<file path="config.mk">
export PLATFORM = ihp-sg13g2
export DESIGN_NAME = seg_load_arbiter
export DESIGN_NICKNAME = d
export VERILOG_FILES = /design/src/rtl/seg_load_arbiter.sv
export SDC_FILE = /design/constraint.sdc
export NUM_CORES = 1
export LEC_CHECK = 0
export BUFFER_PORTS_ARGS = -buffer_cell sg13g2_buf_4
export CAP_MARGIN = 30
export CORE_MARGIN = 20
export CORE_UTILIZATION = 50
export CTS_BUF_LIST = sg13g2_buf_8
export DETAILED_ROUTE_END_ITERATION = 6
export PLACE_DENSITY = 0.83
export SLEW_MARGIN = 20
export SYNTH_ARGS = -nofsm -noshare
export SYNTH_HDL_FRONTEND = slang
export SYNTH_SLANG_ARGS = --single-unit
</file>
<file path="constraint.sdc">
create_clock -name clk -period 1.2 [get_ports clk]
set_input_delay 0.18 -clock clk [delete_from_list [all_inputs] [get_ports clk]]
set_output_delay 0.18 -clock clk [all_outputs]
set_load 0.02 [all_outputs]
</file>
<file path="src/rtl/seg_load_arbiter.sv">
// Two-requester round-robin arbiter that sequences segment-register loads as
// IDLE -> LOAD -> ACK and opens an interrupt-inhibit window after each SS load.
module seg_load_arbiter #(
  parameter int WIDTH          = 20,
  parameter int NSEG           = 4,
  parameter int SELW           = 2,
  parameter int SS_INDEX       = 2,
  parameter int INHIBIT_CYCLES = 2
) (
  input  logic             clk,
  input  logic             reset,
  input  logic             req_a,
  input  logic [SELW-1:0]  sel_a,
  input  logic [WIDTH-1:0] data_a,
  output logic             ack_a,
  input  logic             req_b,
  input  logic [SELW-1:0]  sel_b,
  input  logic [WIDTH-1:0] data_b,
  output logic             ack_b,
  output logic [NSEG-1:0]  seg_load,
  output logic [WIDTH-1:0] seg_data,
  output logic             err,
  output logic             busy,
  output logic             int_inhibit
);

  localparam int              CW       = (INHIBIT_CYCLES < 1) ? 1 : $clog2(INHIBIT_CYCLES + 1);
  localparam logic [CW-1:0]   INH_LOAD = CW'(INHIBIT_CYCLES);
  localparam logic [SELW:0]   NSEG_W   = (SELW+1)'(NSEG);
  localparam logic [SELW-1:0] SS_SEL   = SELW'(SS_INDEX);

  typedef enum logic [1:0] {IDLE, LOAD, ACK} state_e;

  state_e           state_q;
  logic             ptr_b_q;
  logic             win_b_q;
  logic [SELW-1:0]  sel_q;
  logic [NSEG-1:0]  seg_load_q;
  logic [WIDTH-1:0] seg_data_q;
  logic             ack_a_q, ack_b_q, err_q, busy_q, inh_q;
  logic [CW-1:0]    cnt_q, cnt_d;

  logic             grant_b;
  logic [SELW-1:0]  win_sel;
  logic [WIDTH-1:0] win_data;
  logic [NSEG-1:0]  load_dec;
  logic             sel_oob;
  logic             ss_load;

  always_comb begin
    // B wins when alone, or when both request and the pointer favours B
    grant_b  = req_b & (~req_a | ptr_b_q);
    win_sel  = grant_b ? sel_b  : sel_a;
    win_data = grant_b ? data_b : data_a;
    load_dec = '0;
    for (int i = 0; i < NSEG; i++) load_dec[i] = (win_sel == SELW'(i));
    sel_oob  = ({1'b0, sel_q} >= NSEG_W);
    ss_load  = (state_q == LOAD) && (sel_q == SS_SEL);
    cnt_d    = cnt_q;
    if (ss_load)             cnt_d = INH_LOAD;
    else if (cnt_q != '0)    cnt_d = cnt_q - CW'(1);
  end

  always_ff @(posedge clk or negedge reset) begin
    if (!reset) begin
      state_q    <= IDLE;
      ptr_b_q    <= 1'b0;
      win_b_q    <= 1'b0;
      sel_q      <= '0;
      seg_load_q <= '0;
      seg_data_q <= '0;
      ack_a_q    <= 1'b0;
      ack_b_q    <= 1'b0;
      err_q      <= 1'b0;
      busy_q     <= 1'b0;
    end else begin
      case (state_q)
        IDLE: if (req_a | req_b) begin
          state_q    <= LOAD;
          win_b_q    <= grant_b;
          ptr_b_q    <= ~grant_b;
          sel_q      <= win_sel;
          seg_load_q <= load_dec;
          seg_data_q <= win_data;
          busy_q     <= 1'b1;
        end
        LOAD: begin
          state_q    <= ACK;
          seg_load_q <= '0;
          ack_a_q    <= ~win_b_q;
          ack_b_q    <= win_b_q;
          err_q      <= sel_oob;
        end
        ACK: begin
          state_q <= IDLE;
          ack_a_q <= 1'b0;
          ack_b_q <= 1'b0;
          err_q   <= 1'b0;
          busy_q  <= 1'b0;
        end
        default: state_q <= IDLE;
      endcase
    end
  end

  // Window counter; the flag is registered off the next count so it rises in the ACK cycle
  always_ff @(posedge clk or negedge reset) begin
    if (!reset) begin
      cnt_q <= '0;
      inh_q <= 1'b0;
    end else begin
      cnt_q <= cnt_d;
      inh_q <= (cnt_d != '0);
    end
  end

  assign ack_a       = ack_a_q;
  assign ack_b       = ack_b_q;
  assign seg_load    = seg_load_q;
  assign seg_data    = seg_data_q;
  assign err         = err_q;
  assign busy        = busy_q;
  assign int_inhibit = inh_q;

endmodule

</file>
==> Word-level counts from Yosys, hierarchy flattened <==
Index checks and enable logic that the tools add are counted.
{ "word_totals": {"wordCells": 48, "register_bits": 36, "output_inout_bits": 29, "in_bits": 48} }
{ "classes": {"eq_ne": 7, "mux": 12, "bitwise_logic": 6, "addsub": 1, "reduce_logical": 11} }
{ "ops": {"columns": ["op", "n"], "rows": [
  ["two-way mux 20 bit", 1],
  ["nonzero test 2 bit", 5],
  ["equality test 2 bit, second input constant", 4],
  ["two-way mux 2 bit", 4],
  ["case mux 4 bit (2 select lines)", 1],
  ["case mux 1 bit (2 select lines)", 3],
  ["AND reduction 2 bit", 3],
  ["equality test 2 x 1 -> 1 bit, second input constant", 2],
  ["logical NOT 2 bit", 2],
  ["two-way mux 4 bit", 1],
  ["case mux 2 bit (2 select lines)", 1],
  ["NOT 1 bit", 3],
  ["inequality test 2 bit, second input constant", 1],
  ["bitwise OR 1 bit", 2],
  ["subtractor 2 x 1 -> 2 bit, second input constant", 1],
  ["bitwise AND 1 bit", 1],
  ["logical AND 1 bit", 1],
  ["two-way mux 1 bit", 1]
]} }

==> Logic depth before layout (Yosys ltp) <==
Gate-level depths: netlist of run 1.
{ "depth": {"ltp_word": 7, "ltp_mapped": 6, "ltp_nobuf": 4} }

==> Least setup slack after synthesis of run 1 <==
OpenSTA, ideal clock, no wires.
{ "synth_path": {"kind": "flip-flop to flip-flop", "startpoint": "register state_q[0]", "endpoint": "register seg_data_q[0] (netlist: seg_data[0])", "slack_ps": 343, "path_buffers": 2, "synth_period_minus_slack_ps": 857, "stages_incl_launch_ff": 7, "arrival_ps": 731, "setup_time_ps": 126, "required_time_ps": 1074, "path_cell_list": "dfrbpq_1 nor2_2 and3_1 buf_2 buf_8 a22oi_1 o21ai_1"} }
{ "synth_via": {"elab_chain_cells": 2} }
{ "synth_lines": {"columns": ["item", "line_no", "text"], "rows": [
  ["from (decl)", "34", "state_e state_q;"],
  ["from (signal assigned)", "66", "state_q <= IDLE;"],
  ["from (signal assigned)", "79", "state_q <= LOAD;"],
  ["from (signal assigned)", "88", "state_q <= ACK;"],
  ["logical NOT 2 bit", "77", "case (state_q)"],
  ["AND reduction 2 bit (no source line)", null, null],
  ["to (signal assigned)", "84", "seg_data_q <= win_data;"],
  ["to (decl)", "39", "logic [WIDTH-1:0] seg_data_q;"]
]} }
Every way passes these cells.
A chain may end at the register's enable or synchronous reset.

==> Final worst setup path of run 1 <==
{ "layout_path": {"startpoint": "register state_q[0]", "endpoint": "register seg_data_q[10] (netlist: seg_data[10])"} }
The elaborated chain is that of the path after synthesis.

==> flow_metrics.py, run 1 <==
metrics = {
    "run_status": {
        "status": "completed",
    },
    "power": {
        "powerDensity_mw_per_mm2": 1180,
        "clkPwrFrac": 0.170,
        "switching_power_mw": 1.38,
        "cellLeakagePower_nw": 115,
        "vdd_drop_max_uv": 16700,
        "combinationalPowerShare": 0.319,
        "intPower_mw": 3.70,
        "swShare": 0.271,
        "seqPwrFrac": 0.511,
    },
    "clock_tree": {
        "cts.sinks": 36,
        "clk_path_buf_depth": 2,
        "cts_tree": "done",
        "insertion_delay_ps": 170,
        "clkTransAtPathRegs_ps": 30,
        "cts_setup_buffers": 0,
        "root_buffer": "buf_8",
        "post_cts_resized": 0,
        "cts_buffers": 9,
        "hold_buffers": 0,
        "htreeDepth": 3,
    },
    "sta": {
        "clock.fmax_mhz": 931,
        "period_share": 0.895,
        "setup_viol": 0,
        "finalClockSkew_ps": 2.36,
        "drv_fanout": 0,
        "worstMarginPinSlew_ps": 242,
        "slew_headroom": 0.903,
        "fin_setup_tns_ps": 0,
        "final_hold_viol_count": 0,
        "grt_setup_unrepaired": "false",
        "fin_crit_ps": 1070,
        "slew_viol_final": 0,
    },
    "global_route": {
        "track_usage": 0.0740,
        "grt_pass1_wl_um": 11000,
        "grt_remaining_overflow": 0,
        "grt_pass1_vias": 1557,
        "grt_start_max_net_pins": 9,
        "antenna_found_initial": 0,
    },
    "floorplan": {
        "nWellTaps": 0,
        "fp.dieH_um": 118,
        "die_x_um": 118,
        "num_rows": 19,
        "die_area_mm2": 0.0138,
        "core_area_mm2": 0.00555,
        "io_pins": 77,
        "start_util": 0.541,
    },
    "drt": {
        "viasPerCell": 5.63,
        "vias": 1469,
        "ant_nets": 0,
        "drt_pass1_iterations": 4,
        "routedWlPerCell_um": 26.8,
        "finalWirelength_um": 7000,
        "first_iter_violations": 65,
        "drc": 0,
    },
    "synthesis": {
        "yosys_warnings": 1,
        "yosysMostFrequentCell": "dfrbpq_1",
        "synth_common_cells": "dfrbpq_1, o21ai_1, inv_1",
        "synth_top_area_frac": 0.587,
        "synth_nets": 213,
        "synthDistinctLibCells": 24,
        "seq_area_frac_synth": 0.587,
        "yosys_register_bits": 36,
        "synth.area.top_cells": "dfrbpq_1, o21ai_1, a22oi_1",
        "synthCells": 165,
        "ys.flop_type": "dfrbpq_1",
        "synth_area_per_cell_um2": 18.2,
        "yosysTopAreaCell": "dfrbpq_1",
        "syn_area_mm2": 0.00300,
    },
    "cells_and_area": {
        "area_growth_pct": 42.9,
        "final_nets": 307,
        "drive_gt1_frac": 0.341,
        "fin_cells": 261,
        "antenna_cells": 0,
    },
    "critical_path": {
        "worstPathArrival_ps": 1120,
        "worstSetupPathType": "reg -> reg",
        "worst_setup_path_end_kind": "register",
        "start_kind": "register",
        "worstPathMaxFanout": 6,
        "critPathRequiredTime_ps": 1240,
    },
    "place": {
        "portBuffers": 75,
        "post-place-cells": 248,
        "gp_congestion": 0.585,
        "post-dp-hpwl_um": 5710,
    },
    "worst_hold_path": {
        "hp-class": "in -> async",
    },
    "flow_run": {
        "cap_violations": 0,
    },
}
==> metrics by stage <==
stage	instance area [um^2]	setup slack (ps)	power (mW)	utilization	hold WS, ps
2_1_floorplan	3000	343	3.53	-	235
3_3_place_gp	4060	164	4.18	0.732	246
3_5_place_dp	4060	140	4.22	0.732	254
4_1_cts	4290	142	5.12	0.774	193
5_1_grt	4290	20.3	5.33	0.774	188
6_report	4290	126	5.08	0.774	201
==> layer usage <==
layer / GRT usage / part of all wire / routed length, um
Metal2: 0.186 / 0.55 / 3820
Metal3: 0.119 / 0.43 / 3020
Metal4: 0 / 0.022 / 151
Metal5: 0 / 0.00086 / 6
==> layout by cell type, fill, tap and decap left out, types with 2 or more instances in the layout <==
cell	n
a22oi_1	20
mux2_1	3
dfrbpq_1	36
nor2_1	4
a21o_1	3
nand3_1	4
and2_1	3
a21oi_1	6
and3_1	3
nand4_1	4
buf_1	15
buf_4	76
nand2_1	4
o21ai_1	30
inv_1	29
buf_2	2
or2_1	3
buf_8	9
==> final timing paths <==
| check | startpoint | to | slack (ps) | depth (start not counted) |
|---|---|---|---|---|
| max in group asynchronous | reset | state_q[1]$_DFFE_PN0P_ | 630 | 3 |
| worst min register to register | cnt_q[0]$_DFF_PN0_ | cnt_q[0]$_DFF_PN0_ | 260 | 1 |
| worst min-delay path | reset | seg_data[6]$_DFFE_PN0P_ | 200 | 1 |
| min in group clk | data_a[6] | seg_data[6]$_DFFE_PN0P_ | 210 | 3 |
| worst max register to register | state_q[0]$_DFFE_PN0P_ | seg_data[10]$_DFFE_PN0P_ | 130 | 6 |
| worst max-delay path | state_q[0]$_DFFE_PN0P_ | seg_data[10]$_DFFE_PN0P_ | 130 | 6 |
==> sequential cells by signal (all words and copies together), names as in the netlist <==
name / cells
seg_data: 20
seg_load: 4
cnt_q: 2
sel_q: 2
state_q: 2
ack_a: 1
ack_b: 1
busy: 1
int_inhibit: 1
ptr_b_q: 1
win_b_q: 1
==> critical path, cell delays in order, from the launching register on <==
cell and delay, ps:
dfrbpq_1 220, nor2_2 90, buf_1 140, nand2_1 160, inv_2 90, buf_1 160, o21ai_1 90
==> area by class of cell <==
class / count / area [um^2]
Sequential cell: 36 / 1760
Fill cell: 235 / 1260
Timing Repair Buffer: 93 / 1230
Multi-Input combinational cell: 92 / 916
Clock buffer: 9 / 212
Inverter: 26 / 143
Clock inverter: 4 / 21.8
Tie cell: 1 / 7.26
==> power by group through the flow <==
stage                     clock (mW)  sequential [mW]  combinational (mW)
final                          0.864             2.60                1.62
after global routing           0.928             2.64                1.76
after CTS                      0.881             2.60                1.64
after detailed placement           0             2.61                1.61
after global placement             0             2.59                1.59
after floorplan                    0             2.78               0.758
==> kinds of logic (layout without fill, tap and decap cells) <==
logic type,count (synthesis),after routing,synth area share
flops,36,36,0.587
mux,3,3,0.0181
simple gates,30,30,0.0930
other cells,1,1,0.00242
compound gates,59,59,0.194
buf+inv,36,132,0.106
(Power assumes the default switching activity.)
==> run 2: changes to the inputs <==
--- a/config.mk
+++ b/config.mk
@@ -5,6 +5,7 @@
 export SDC_FILE = /design/constraint.sdc
 export NUM_CORES = 1
 export LEC_CHECK = 0
+export ABC_AREA = 1
 export BUFFER_PORTS_ARGS = -buffer_cell sg13g2_buf_4
 export CAP_MARGIN = 30
 export CORE_MARGIN = 20
==> flow_metrics.py, run 2 <==
metrics = {
    "drt": {
        "vias": 1454,
        "first_iter_violations": 48,
        "finalWirelength_um": 6920,
        "routedWlPerCell_um": 24.3,
        "dr_wl_metal4_um": 71,
        "wl_metal3_um": 3000,
        "drt_pass1_iterations": 3,
        "ant_nets": 0,
        "viasPerCell": 5.10,
        "wl_metal2_um": 3850,
        "drc": 0,
    },
    "power": {
        "clkPwrFrac": 0.165,
        "powerDensity_mw_per_mm2": 1210,
        "seqPwrFrac": 0.493,
        "cellLeakagePower_nw": 112,
        "swShare": 0.280,
        "vdd_drop_max_uv": 6960,
        "intPower_mw": 3.84,
        "switching_power_mw": 1.49,
        "power_mw": 5.33,
        "combinationalPowerShare": 0.343,
    },
    "global_route": {
        "grt_busiest_layer": "Metal2",
        "track_usage": 0.0720,
        "grt_start_max_net_pins": 9,
        "metal2_usage": 0.186,
        "grt_pass1_vias": 1585,
        "metal4_usage": 0,
        "metal3_usage": 0.111,
        "grt_pass1_wl_um": 10700,
        "antenna_found_initial": 0,
        "grt_remaining_overflow": 0,
    },
    "cells_and_area": {
        "layout_common_cells": "nand2_1, buf_4, dfrbpq_1",
        "drive_gt1_frac": 0.375,
        "multi_input_area_mm2": 0.00114,
        "final_nets": 331,
        "finalInstanceArea_mm2": 0.00440,
        "area_growth_pct": 43.9,
        "largest_reg_flops": 20,
        "fin_cells": 285,
        "seqCellArea_mm2": 0.00176,
        "antenna_cells": 0,
        "fillers": 243,
    },
    "sta": {
        "worstMarginPinSlew_ps": 230,
        "grt_setup_unrepaired": "false",
        "fin_setup_tns_ps": 0,
        "drv_fanout": 0,
        "period_share": 0.912,
        "clock.fmax_mhz": 913,
        "final_hold_viol_count": 0,
        "finalClockSkew_ps": 0.922,
        "fin_crit_ps": 1090,
        "slew_viol_final": 0,
        "slew_headroom": 0.908,
        "setup_viol": 0,
    },
    "place": {
        "gp_congestion": 0.553,
        "placed_area_mm2": 0.00417,
        "post-place-cells": 272,
        "portBuffers": 75,
        "post-dp-hpwl_um": 5680,
    },
    "floorplan": {
        "core_area_mm2": 0.00558,
        "die_x_um": 118,
        "nWellTaps": 0,
        "start_util": 0.548,
        "io_pins": 77,
        "fp.dieH_um": 118,
        "die_area_mm2": 0.0140,
        "num_rows": 19,
    },
    "synthesis": {
        "synth_nets": 238,
        "ys.flop_type": "dfrbpq_1",
        "synth_area_per_cell_um2": 16.1,
        "synthDistinctLibCells": 20,
        "synth.area.top_cells": "dfrbpq_1, nand2_1, nand3_1",
        "synthCells": 190,
        "yosysTopAreaCell": "dfrbpq_1",
        "yosysMostFrequentCell": "nand2_1",
        "yosys_warnings": 1,
        "syn_area_mm2": 0.00306,
        "synth_top_area_frac": 0.576,
        "yosys_register_bits": 36,
        "synth_common_cells": "nand2_1, dfrbpq_1, nand3_1",
        "seq_area_frac_synth": 0.576,
    },
    "clock_tree": {
        "htreeDepth": 3,
        "insertion_delay_ps": 170,
        "hold_buffers": 0,
        "cts_buffers": 9,
        "cts_tree": "done",
        "post_cts_resized": 0,
        "cts_setup_buffers": 0,
        "clkTransAtPathRegs_ps": 30,
        "cts.sinks": 36,
        "root_buffer": "buf_8",
        "clk_path_buf_depth": 2,
    },
    "critical_path": {
        "timing.rr.start": "state_q[1]$_DFFE_PN0P_",
        "worstSetupPathType": "reg -> reg",
        "worstPathMaxFanout": 8,
        "worst_setup_path_end_kind": "register",
        "cp-startpoint": "state_q[1]$_DFFE_PN0P_",
        "start_kind": "register",
        "critPathRequiredTime_ps": 1250,
        "worstPathArrival_ps": 1140,
        "ff2ff_setup_slack_ps": 110,
    },
    "run_status": {
        "status": "completed",
    },
    "worst_hold_path": {
        "hold_start": "data_b[9]",
        "hp-class": "in -> reg",
    },
    "flow_run": {
        "cap_violations": 0,
    },
}
-- run 2: changes by cell type after synthesis, moves of 4 or more --
cell,before,now
nand2_1,4,75
o21ai_1,30,1
nand3_1,4,25
a22oi_1,20,0
inv_1,25,9
nand2_2,0,13
buf_8,6,2
nand4_1,4,0
-- run 2: path summary, 6_finish.rpt --
check,to,depth (start not counted)
max in group asynchronous,seg_data[7]$_DFFE_PN0P_,2
setup / recovery,seg_data[6]$_DFFE_PN0P_,7
hold reg to reg,cnt_q[0]$_DFF_PN0_,1
hold / removal,seg_data[9]$_DFFE_PN0P_,3
setup reg to reg,seg_data[6]$_DFFE_PN0P_,7
min in group asynchronous,seg_data[13]$_DFFE_PN0P_,1
-- run 2: stage by stage --
step	hold slack, ps	utilization	worst slack, ps
5_1_grt	184	0.788	32.4
3_5_place_dp	276	0.747	112
4_1_cts	187	0.788	109
3_3_place_gp	270	0.747	170
6_report	193	0.788	105
2_1_floorplan	268	-	390
-- run 2: layer usage --
layer,vias to the layer above,part of all wire
Metal3,14,0.43
Metal1,818,-
Metal2,622,0.56
Metal4,0,0.010
Metal5,-,0
-- run 2: cell families (layout without fill, tap and decap cells) --
kind of cell | Yosys count | after routing | share of synthesized area
AO/OA/AOI/OAI | 8 | 8 | 0.0273
buffers and inverters | 17 | 112 | 0.0474
other | 1 | 1 | 0.00237
flip-flops | 36 | 36 | 0.576
AND/OR/NAND/NOR | 128 | 128 | 0.347
-- run 2: critical path, cell delays in order (launching register included) --
cell,delay [ps]
dfrbpq_1,210
nor2_2,110
nand2_2,80
nand2_2,80
buf_1,150
buf_1,190
nand2_1,90
nand3_1,60
-- run 2: power by group through the flow --
stage	Clock, mW	Sequential (mW)	Combinational [mW]
final	0.879	2.63	1.83
after global routing	0.943	2.67	2.01
after CTS	0.894	2.63	1.86
after global placement	0	2.64	1.81
after detailed placement	0	2.64	1.86
after floorplan	0	2.84	0.801
-- run 2: area by class of cell --
cell class | instances | area share
sequential | 36 | 0.400
timing repair buffer | 89 | 0.272
multi-input combinational | 136 | 0.260
clock buffer | 9 | 0.0482
inverter | 10 | 0.0128
clock inverter | 4 | 0.00494
tie | 1 | 0.00165
==> run 3: changes to the inputs <==
--- a/config.mk
+++ b/config.mk
@@ -9,10 +9,10 @@
 export BUFFER_PORTS_ARGS = -buffer_cell sg13g2_buf_4
 export CAP_MARGIN = 30
 export CORE_MARGIN = 20
-export CORE_UTILIZATION = 50
+export CORE_UTILIZATION = 49
 export CTS_BUF_LIST = sg13g2_buf_8
 export DETAILED_ROUTE_END_ITERATION = 6
-export PLACE_DENSITY = 0.83
+export PLACE_DENSITY = 0.81
 export SLEW_MARGIN = 20
 export SYNTH_ARGS = -nofsm -noshare
 export SYNTH_HDL_FRONTEND = slang
==> flow_metrics.py, run 3 (synthesis gave the netlist of run 2 again) <==
metrics = {
    "cells_and_area": {
        "drive_gt1_frac": 0.382,
        "final_common_cell": "buf_4",
        "area_growth_pct": 44.2,
        "antenna_cells": 0,
        "final_nets": 331,
        "final_util": 0.741,
        "largest_reg_flops": 20,
        "layout_common_cells": "buf_4, nand2_1, dfrbpq_1",
    },
    "critical_path": {
        "r2r.worst_path.cells": 7,
        "cpPeakStageDelay_ps": 220,
        "crit_buf_inv": 1,
        "cp.depth": 7,
        "slowest_stage": "dfrbpq_1",
        "cpLargestDelayFamily": "simple AND/OR/NAND/NOR gates",
        "worstPathMaxFanout": 8,
        "ff2ff_setup_slack_ps": 160,
        "worst_setup_path_end_kind": "register",
        "r2r_end": "seg_data[13]$_DFFE_PN0P_",
        "path_cells": "nor2_2 -> nand2_2 -> nand2_2 -> nor2_2 -> buf_1 -> nand2_1 -> nand3_1",
        "cp-startpoint": "state_q[1]$_DFFE_PN0P_",
        "timing.rr.start": "state_q[1]$_DFFE_PN0P_",
        "critPathCapture": "seg_data[13]$_DFFE_PN0P_",
        "start_kind": "register",
        "worstSetupPathType": "reg -> reg",
        "worstPathArrival_ps": 1090,
        "critPathRequiredTime_ps": 1250,
    },
    "place": {
        "post-place-ws_ps": 134,
        "gp_congestion": 0.546,
        "post-dp-hpwl_um": 5630,
        "portBuffers": 75,
    },
    "run_status": {
        "status": "completed",
    },
    "sta": {
        "grt_setup_unrepaired": "false",
        "worstMarginPinSlew_ps": 227,
        "final_hold_viol_count": 0,
        "period_share": 0.869,
        "fin_ws_ps": 157,
        "finalClockSkew_ps": 3.37,
        "setup_viol": 0,
        "slew_headroom": 0.909,
        "drv_fanout": 0,
        "fin_setup_tns_ps": 0,
        "fin_crit_ps": 1040,
        "clock.fmax_mhz": 959,
        "slew_viol_final": 0,
    },
    "worst_hold_path": {
        "hp-class": "in -> reg",
    },
    "clock_tree": {
        "post_cts_resized": 0,
        "cts_buffers": 9,
        "htreeDepth": 3,
        "cts.sinks": 36,
        "cts_tree": "done",
        "cts_setup_buffers": 0,
        "insertion_delay_ps": 170,
        "clkTransAtPathRegs_ps": 30,
        "hold_buffers": 0,
        "clk_path_buf_depth": 2,
        "root_buffer": "buf_8",
    },
    "global_route": {
        "antenna_found_initial": 0,
        "grt_start_max_net_pins": 9,
        "grt_pass1_wl_um": 10300,
        "grt_remaining_overflow": 0,
        "track_usage": 0.0697,
        "grt_pass1_vias": 1510,
    },
    "floorplan": {
        "io_pins": 77,
        "fp.dieH_um": 119,
        "die_x_um": 119,
        "start_util": 0.514,
        "num_rows": 20,
        "die_area_mm2": 0.0142,
        "nWellTaps": 0,
        "core_area_mm2": 0.00595,
    },
    "drt": {
        "vias": 1446,
        "routedWlPerCell_um": 23.6,
        "drc": 0,
        "ant_nets": 0,
        "drt_pass1_iterations": 4,
        "viasPerCell": 5.07,
        "finalWirelength_um": 6720,
        "first_iter_violations": 42,
    },
    "power": {
        "cellLeakagePower_nw": 132,
        "vdd_drop_max_uv": 13900,
        "powerDensity_mw_per_mm2": 1210,
    },
    "flow_run": {
        "cap_violations": 0,
    },
}
-- run 3: cell types whose count changed in the layout (fill, tap and decap cells not counted) --
cell | previous run | this run
buf_4 | 75 | 76
buf_2 | 4 | 5
buf_1 | 10 | 8
-- run 3: how the worst min path moves through the flow --
| stage | from | to | slack, ps | cells past startpoint |
|---|---|---|---|---|
| 6_report | data_b[9] | seg_data[9]$_DFFE_PN0P_ | 190 | 3 |
| 5_1_grt | data_b[9] | seg_data[9]$_DFFE_PN0P_ | 180 | 3 |
| 4_1_cts | data_b[16] | seg_data[16]$_DFFE_PN0P_ | 180 | 3 |
| 3_5_place_dp | cnt_q[1]$_DFF_PN0_ | cnt_q[0]$_DFF_PN0_ | 280 | 1 |
| 3_3_place_gp | cnt_q[1]$_DFF_PN0_ | cnt_q[0]$_DFF_PN0_ | 270 | 1 |
| 2_1_floorplan | cnt_q[1]$_DFF_PN0_ | cnt_q[0]$_DFF_PN0_ | 270 | 1 |
-- run 3: final cells by class --
type,count,area (um^2)
sequential,36,1760
multi-input combinational,136,1140
inverter,10,56.2
timing repair buffer,89,1210
clock buffer,9,212
tie,1,7.26
fill,274,1540
clock inverter,4,21.8
-- run 3: metrics by stage --
stage / hold slack [ps] / instances / cell area, um^2 / power [mW]
after floorplan: 268 / 190 / 3060 / 3.64
after global placement: 270 / 272 / 4180 / 4.45
after detailed placement: 282 / 272 / 4180 / 4.50
after CTS: 185 / 285 / 4410 / 5.38
after global routing: 183 / 285 / 4410 / 5.61
final: 192 / 285 / 4410 / 5.33
-- run 3: worst min-delay path, delay by kind of cell --
kind | cells | cell delay (ps)
buffers and inverters | 1 | 60
and+or+nand+nor | 2 | 80
-- run 3: layer usage --
layer	vias to the layer above	GRT usage	part of all wire	wire length [um]
Metal5	-	0	0	0
Metal4	0	0	0.017	111
Metal3	22	0.103	0.42	2810
Metal2	609	0.187	0.57	3800
Metal1	815	-	-	-
-- run 3: power by group --
part | switching, mW | internal, mW
clock network | 0.315 | 0.559
registers | 0.200 | 2.43
logic | 0.967 | 0.855
total | 1.48 | 3.84
